<file path="src/rtl/mem_store_buffer_pkg.sv">
// Shared constants and the store-buffer entry record for the data-memory path.
// Ports: none (package). SB_DEPTH / WORD_ADDR_W / DATA_W set the default buffer geometry.
// sb_entry_t is the record kept per buffered store.
package mem_pkg;

  localparam int SB_DEPTH    = 4;
  localparam int WORD_ADDR_W = 32;
  localparam int DATA_W      = 32;

  typedef struct packed {
    logic                   valid;
    logic [WORD_ADDR_W-1:0] addr;
    logic [DATA_W-1:0]      data;
  } sb_entry_t;

endpackage

</file>
<file path="src/rtl/mem_store_buffer_if.sv">
// Bundle between the store buffer, the MEM-stage pipeline register and the data memory.
// Pipeline side: st_valid/st_addr/st_data, ld_valid/ld_addr -> ld_data, stall, empty, count.
// Memory side: mem_we/mem_addr/mem_wd -> mem_rd (combinational read data).
interface mem_store_buffer_if #(
  parameter int DEPTH  = mem_pkg::SB_DEPTH,
  parameter int ADDR_W = mem_pkg::WORD_ADDR_W,
  parameter int DATA_W = mem_pkg::DATA_W
);
  import mem_pkg::*;

  logic                       st_valid;
  logic [ADDR_W-1:0]          st_addr;
  logic [DATA_W-1:0]          st_data;
  logic                       ld_valid;
  logic [ADDR_W-1:0]          ld_addr;
  logic [DATA_W-1:0]          ld_data;
  logic                       stall;
  logic                       empty;
  logic [$clog2(DEPTH):0]     count;
  logic                       mem_we;
  logic [ADDR_W-1:0]          mem_addr;
  logic [DATA_W-1:0]          mem_wd;
  logic [DATA_W-1:0]          mem_rd;

  // Store buffer view.
  modport slave (
    input  st_valid, st_addr, st_data, ld_valid, ld_addr, mem_rd,
    output ld_data, stall, empty, count, mem_we, mem_addr, mem_wd
  );

  // Pipeline + memory view.
  modport master (
    output st_valid, st_addr, st_data, ld_valid, ld_addr, mem_rd,
    input  ld_data, stall, empty, count, mem_we, mem_addr, mem_wd
  );

endinterface

</file>
<file path="src/rtl/mem_store_buffer_fifo.sv">
// sb_fifo: circular store storage with head/tail pointers, occupancy count and full/empty.
// Ports: CLK, reset (async low), push/push_addr/push_data, pop -> entries[], head, tail, count, full, empty.
// Every entry plus the tail pointer is exposed so the parent can search for forwarding hits.
module sb_fifo #(
  parameter  int DEPTH = mem_pkg::SB_DEPTH,
  localparam int PTR_W = $clog2(DEPTH),
  localparam int CNT_W = PTR_W + 1
) (
  input  logic                            CLK,
  input  logic                            reset,
  input  logic                            push,
  input  logic [mem_pkg::WORD_ADDR_W-1:0] push_addr,
  input  logic [mem_pkg::DATA_W-1:0]      push_data,
  input  logic                            pop,
  output mem_pkg::sb_entry_t              entries [DEPTH],
  output logic [PTR_W-1:0]                head,
  output logic [PTR_W-1:0]                tail,
  output logic [CNT_W-1:0]                count,
  output logic                            full,
  output logic                            empty
);
  import mem_pkg::*;

  logic do_push;
  logic do_pop;

  assign full    = (count == CNT_W'(DEPTH));
  assign empty   = (count == '0);
  assign do_push = push & ~full;
  assign do_pop  = pop & ~empty;

  // Pointers wrap naturally because DEPTH is a power of two.
  always_ff @(posedge CLK or negedge reset) begin
    if (!reset) begin
      head  <= '0;
      tail  <= '0;
      count <= '0;
      for (int i = 0; i < DEPTH; i++) entries[i] <= '0;
    end else begin
      // Drained slots are invalidated so the forwarding search ignores them.
      if (do_pop) begin
        entries[head].valid <= 1'b0;
        head                <= head + PTR_W'(1);
      end
      if (do_push) begin
        entries[tail] <= '{valid: 1'b1, addr: push_addr, data: push_data};
        tail          <= tail + PTR_W'(1);
      end
      count <= count + CNT_W'(do_push) - CNT_W'(do_pop);
    end
  end

endmodule

</file>
<file path="src/rtl/mem_store_buffer.sv">
// mem_store_buffer: write-posting buffer between the MEM stage and a single-port data memory.
// Ports: CLK, reset (async low), sb (slave modport: store/load requests, stall/empty/count, memory port).
// Loads own the memory port and get zero-latency data (forwarded or mem_rd); stores drain when idle.
module mem_store_buffer #(
  parameter int DEPTH  = mem_pkg::SB_DEPTH,
  parameter int ADDR_W = mem_pkg::WORD_ADDR_W,
  parameter int DATA_W = mem_pkg::DATA_W
) (
  input  logic               CLK,
  input  logic               reset,
  mem_store_buffer_if.slave  sb
);
  import mem_pkg::*;

  localparam int PTR_W = $clog2(DEPTH);
  localparam int CNT_W = PTR_W + 1;

  sb_entry_t          entries [DEPTH];
  logic [PTR_W-1:0]   head;
  logic [PTR_W-1:0]   tail;
  logic [CNT_W-1:0]   count;
  logic               full;
  logic               fifo_empty;
  logic               push;
  logic               pop;

  logic               fwd_hit;
  logic [DATA_W-1:0]  fwd_data;
  logic [ADDR_W-1:0]  drain_addr;
  logic [PTR_W-1:0]   idx;

  // Full means stall even if a drain frees a slot this same edge.
  assign push = sb.st_valid & ~full;
  // The load has priority on the port; drain only in cycles without a load.
  assign pop  = ~sb.ld_valid & ~fifo_empty;

  sb_fifo #(.DEPTH(DEPTH)) u_fifo (
    .CLK       (CLK),
    .reset     (reset),
    .push      (push),
    .push_addr (sb.st_addr),
    .push_data (sb.st_data),
    .pop       (pop),
    .entries   (entries),
    .head      (head),
    .tail      (tail),
    .count     (count),
    .full      (full),
    .empty     (fifo_empty)
  );

  assign sb.stall = sb.st_valid & full;
  assign sb.empty = fifo_empty;
  assign sb.count = count;

  // Youngest-first search: walk backwards from tail, first valid match wins.
  // The store accepted this cycle is not yet in storage, so it is never seen.
  always_comb begin
    fwd_hit  = 1'b0;
    fwd_data = '0;
    idx      = '0;
    for (int k = 0; k < DEPTH; k++) begin
      idx = tail - PTR_W'(k + 1);
      if (!fwd_hit && entries[idx].valid && (entries[idx].addr == sb.ld_addr)) begin
        fwd_hit  = 1'b1;
        fwd_data = entries[idx].data;
      end
    end
  end

  assign sb.ld_data = fwd_hit ? fwd_data : sb.mem_rd;

  // Port mux: load address, else head-of-queue write, else idle zeros.
  assign drain_addr = entries[head].addr;

  always_comb begin
    sb.mem_we   = 1'b0;
    sb.mem_addr = '0;
    sb.mem_wd   = '0;
    if (sb.ld_valid) begin
      sb.mem_addr = sb.ld_addr;
    end else if (!fifo_empty) begin
      sb.mem_we   = 1'b1;
      sb.mem_addr = drain_addr;
      sb.mem_wd   = entries[head].data;
    end
  end

endmodule
</file>
<file path="src/flat_wrapper.sv">
// flat-port wrapper written by rule: the top's interface ports become plain ports
module mem_store_buffer_flat import mem_pkg::*;
#(
  parameter int DEPTH  = mem_pkg::SB_DEPTH,
  parameter int ADDR_W = mem_pkg::WORD_ADDR_W,
  parameter int DATA_W = mem_pkg::DATA_W
)
  (CLK, reset, sb_st_valid, sb_st_addr, sb_st_data, sb_ld_valid, sb_ld_addr, sb_mem_rd, sb_ld_data, sb_stall, sb_empty, sb_count, sb_mem_we, sb_mem_addr, sb_mem_wd);
  mem_store_buffer_if #(.DEPTH(DEPTH), .ADDR_W(ADDR_W), .DATA_W(DATA_W)) sb_i ();
  input  logic CLK;
  input  logic reset;
  input wire logic [$bits(sb_i.st_valid)-1:0] sb_st_valid;
  input wire logic [$bits(sb_i.st_addr)-1:0] sb_st_addr;
  input wire logic [$bits(sb_i.st_data)-1:0] sb_st_data;
  input wire logic [$bits(sb_i.ld_valid)-1:0] sb_ld_valid;
  input wire logic [$bits(sb_i.ld_addr)-1:0] sb_ld_addr;
  input wire logic [$bits(sb_i.mem_rd)-1:0] sb_mem_rd;
  output wire logic [$bits(sb_i.ld_data)-1:0] sb_ld_data;
  output wire logic [$bits(sb_i.stall)-1:0] sb_stall;
  output wire logic [$bits(sb_i.empty)-1:0] sb_empty;
  output wire logic [$bits(sb_i.count)-1:0] sb_count;
  output wire logic [$bits(sb_i.mem_we)-1:0] sb_mem_we;
  output wire logic [$bits(sb_i.mem_addr)-1:0] sb_mem_addr;
  output wire logic [$bits(sb_i.mem_wd)-1:0] sb_mem_wd;
  assign sb_i.st_valid = sb_st_valid;
  assign sb_i.st_addr = sb_st_addr;
  assign sb_i.st_data = sb_st_data;
  assign sb_i.ld_valid = sb_ld_valid;
  assign sb_i.ld_addr = sb_ld_addr;
  assign sb_i.mem_rd = sb_mem_rd;
  assign sb_ld_data = sb_i.ld_data;
  assign sb_stall = sb_i.stall;
  assign sb_empty = sb_i.empty;
  assign sb_count = sb_i.count;
  assign sb_mem_we = sb_i.mem_we;
  assign sb_mem_addr = sb_i.mem_addr;
  assign sb_mem_wd = sb_i.mem_wd;
  mem_store_buffer #(.DEPTH(DEPTH), .ADDR_W(ADDR_W), .DATA_W(DATA_W)) u_core (.CLK(CLK), .reset(reset), .sb(sb_i));
endmodule
</file>
<file path="config.mk">
export PLATFORM = ihp-sg13g2
export DESIGN_NAME = mem_store_buffer_flat
export DESIGN_NICKNAME = d
export VERILOG_FILES = /design/src/rtl/mem_store_buffer_pkg.sv /design/src/rtl/mem_store_buffer_if.sv /design/src/rtl/mem_store_buffer_fifo.sv /design/src/rtl/mem_store_buffer.sv /design/src/flat_wrapper.sv
export SDC_FILE = /design/constraint.sdc
export NUM_CORES = 1
export LEC_CHECK = 0
export BUFFER_PORTS_ARGS = -buffer_cell sg13g2_buf_2
export CORE_AREA = 20 20 291 294
export DETAILED_ROUTE_END_ITERATION = 7
export DIE_AREA = 0 0 311 314
export PLACE_DENSITY = 0.87
export SETUP_SLACK_MARGIN = 0.15
export SLEW_MARGIN = 5
export SYNTH_ARGS = -nofsm -noshare
export SYNTH_HDL_FRONTEND = slang
export SYNTH_SLANG_ARGS = --single-unit
</file>
<file path="constraint.sdc">
create_clock -name CLK -period 4.3 [get_ports CLK]
set_clock_uncertainty 0.1 [all_clocks]
set_input_delay 1.29 -clock CLK [delete_from_list [all_inputs] [get_ports CLK]]
set_output_delay 1.29 -clock CLK [all_outputs]
set_load 0.1 [all_outputs]
</file>
==> run summary <==
most frequent cells in the layout - mux2_1 (484), buf_1 (278), dfrbpq_1 (267)
routed wl Metal3 - 40100 µm
Post-Synthesis Cells - 2231
# setup viols final - 32
global route overflow - 0
antenna-violating nets left - 0
Syn-to-layout area delta - 19.6%
die height - 314 µm
clock sinks - 267
Slew Viols, Final - 0
Avg Synthesized Cell Area - 17.9 µm²
pwr/cell area - 406 mW/mm²
first-pass GRT wire length - 150000 µm
H-tree depth - 3
synth unique cells - 38
drt pass-1 iters - 6
clock-pin slew on the worst setup and hold paths - 0.03 ns
die width - 311 µm
Reg area - 0.0131 mm²
Hold WC Path Type - register to register
Final WS setup - -0.160 ns
number of max-fanout violations in the final report - 0
relative slew slack - 0.742
total of max-cap violations - 0
Layout Utilization - 0.657
register area share after synthesis - 0.328
DRC errors left - 0
post-route setup TNS - -4.42 ns
status - finished, violations left
Fmax - 224 MHz
register-to-register setup slack - 1.93 ns
vias in the first global route - 19200
I/O pin total - 234
Worst Path Required - 2.91 ns
port buffer count - 233
Via Count - 20000
Clock Latency Late Sink - 0.31 ns
CTS Buf Count - 43
tapcell count - 0
Post-Layout Cell Count - 2604
WL Metal4 - 11300 µm
Tot GR Track Use - 0.131
num rows - 71
Post-Layout Inst Area - 0.0477 mm²
DR iter-0 viols - 2035
Post-Route WL - 102000 µm
Max VDD drop - 5950 µV
dpl cells - 2531
Initial Utilization - 0.549
crit share post-route - 1.04
final hold violations - 0
slew of the pin with the lowest slew margin - 0.646 ns
worst r2r path cells - 7
Crit Path Class - primary input to primary output
CTS Root Cell - buf_8
Mapped Nets - 2363
post-route minimum period - 4.46 ns
Leakage - 2.06 µW
die area - 0.0977 mm²
commonest non-fill, non-tap cell in the layout - mux2_1
Ys Warns - 1
Post-CTS Hold Fix Bufs - 0
Core ar. - 0.0727 mm²
Final #Nets - 2731
Power, Total - 19400 µW
Synth Cell Area - 0.0399 mm²
largest net degree at the start of global routing - 9
Multi-input gate area - 0.0233 mm²
Critical Path Fanout Max - 7
CP Capture Type - primary output
number of synthesized register bits - 267
Avg WL per Cell - 39.4 µm
Worst EP arrival - 3.07 ns
Antenna diodes - 0
placed wire-length estimate - 79600 µm
share of cells above drive strength 1 - 0.189
CTS Buffer Depth - 3
Layout fillers - 3114
CTS tree - built
RSZ-0062 raised after global routing - yes
Hold Path Depth - 1
initial antenna violation count - 0
Final GP Congestion - 0.706
routed vias/inst - 7.68
CP startpoint kind - primary input
WL Metal2 - 49500 µm
Placed Area - 0.0448 mm²
failing checks - negative setup slack
[final cells by class]
cell class | instances | area share
Multi-Input combinational cell | 1612 | 0.488
Sequential cell | 267 | 0.274
Inverter | 70 | 0.0101
Clock buffer | 50 | 0.0434
Timing Repair Buffer | 605 | 0.185
[Yosys cell counts, drive strengths merged]
master / instances / area (µm²)
mux2: 495 / 9000
buf: 282 / 3270
dfrbpq: 267 / 13100
nand2: 154 / 1230
a21oi: 142 / 1290
xnor2: 109 / 1580
nor2: 104 / 758
mux4: 102 / 3890
o21ai: 85 / 771
a22oi: 81 / 879
inv: 70 / 383
nor2b: 68 / 617
and2: 48 / 437
nand4: 40 / 435
nand2b: 39 / 528
a21o: 33 / 419
nand3: 24 / 218
nor3: 16 / 145
nor4: 16 / 240
and4: 11 / 160
a221oi: 10 / 145
or2: 10 / 90.7
xor2: 8 / 116
or3: 6 / 76.2
nand3b: 5 / 63.5
or4: 5 / 72.6
and3: 1 / 12.7
[routing by layer]
layer,vias to the layer above,part of all wire,track usage
Metal1,8968,-,-
Metal2,9406,0.48,0.332
Metal3,1438,0.39,0.185
Metal4,179,0.11,0.0200
Metal5,-,0.016,0.00361
[critical path, cell delays in order]
cell and delay [ns]:
buf_2 0.10, inv_1 0.05, o21ai_1 0.08, a221oi_1 0.17, nand4_1 0.18, a22oi_1 0.17, nand4_1 0.25, buf_4 0.16
buf_16 0.09, buf_16 0.07, mux2_1 0.12, a22oi_1 0.12, nand2_2 0.11, buf_16 0.11
[registers in the layout, indices dropped and copies added, names as in the netlist]
register               cells
u_core.u_fifo.count        3
u_core.u_fifo.tail         2
u_core.u_fifo.entries    260
u_core.u_fifo.head         2
[power by group]
group | total, µW | switching, µW | internal [µW]
Combinational | 10900 | 5540 | 5380
Sequential | 6140 | 1040 | 5100
Clock | 2310 | 773 | 1530
[logic make-up after synthesis]
group	Yosys count	synth area share
compound gates	351	0.0878
xor+xnor	117	0.0426
buf+inv	352	0.0917
flops	267	0.328
mux	597	0.323
simple gates	547	0.127
[path summary, 6_finish.rpt]
check                                                  start                                      to
max                                           sb_ld_addr[14]                          sb_ld_data[10]
min                         u_core.u_fifo.count[1]$_DFF_PN0_        u_core.u_fifo.count[1]$_DFF_PN0_
max reg2reg                u_core.u_fifo.tail[1]$_DFFE_PN0P_   u_core.u_fifo.entries[26]$_DFFE_PN0P_
min reg2reg                 u_core.u_fifo.count[1]$_DFF_PN0_        u_core.u_fifo.count[1]$_DFF_PN0_
max in group asynchronous                              reset  u_core.u_fifo.entries[245]$_DFFE_PN0P_
min in group asynchronous                              reset   u_core.u_fifo.entries[87]$_DFFE_PN0P_
[what timing repair did]
item                       CTS  global route
setup endpoints to repair   32            32
setup buffers               13            10
pin swaps                   86            65
gates resized for setup     49            40
[stage by stage]
stage               hold slack [ns]  setup WS, ns
floorplan                     0.184         0.151
global placement              0.208        -0.310
detailed placement            0.223        -0.265
CTS                           0.229        -0.121
global route                  0.249        -0.281
finish                        0.231        -0.160
Power figures use the tool's default switching activity.
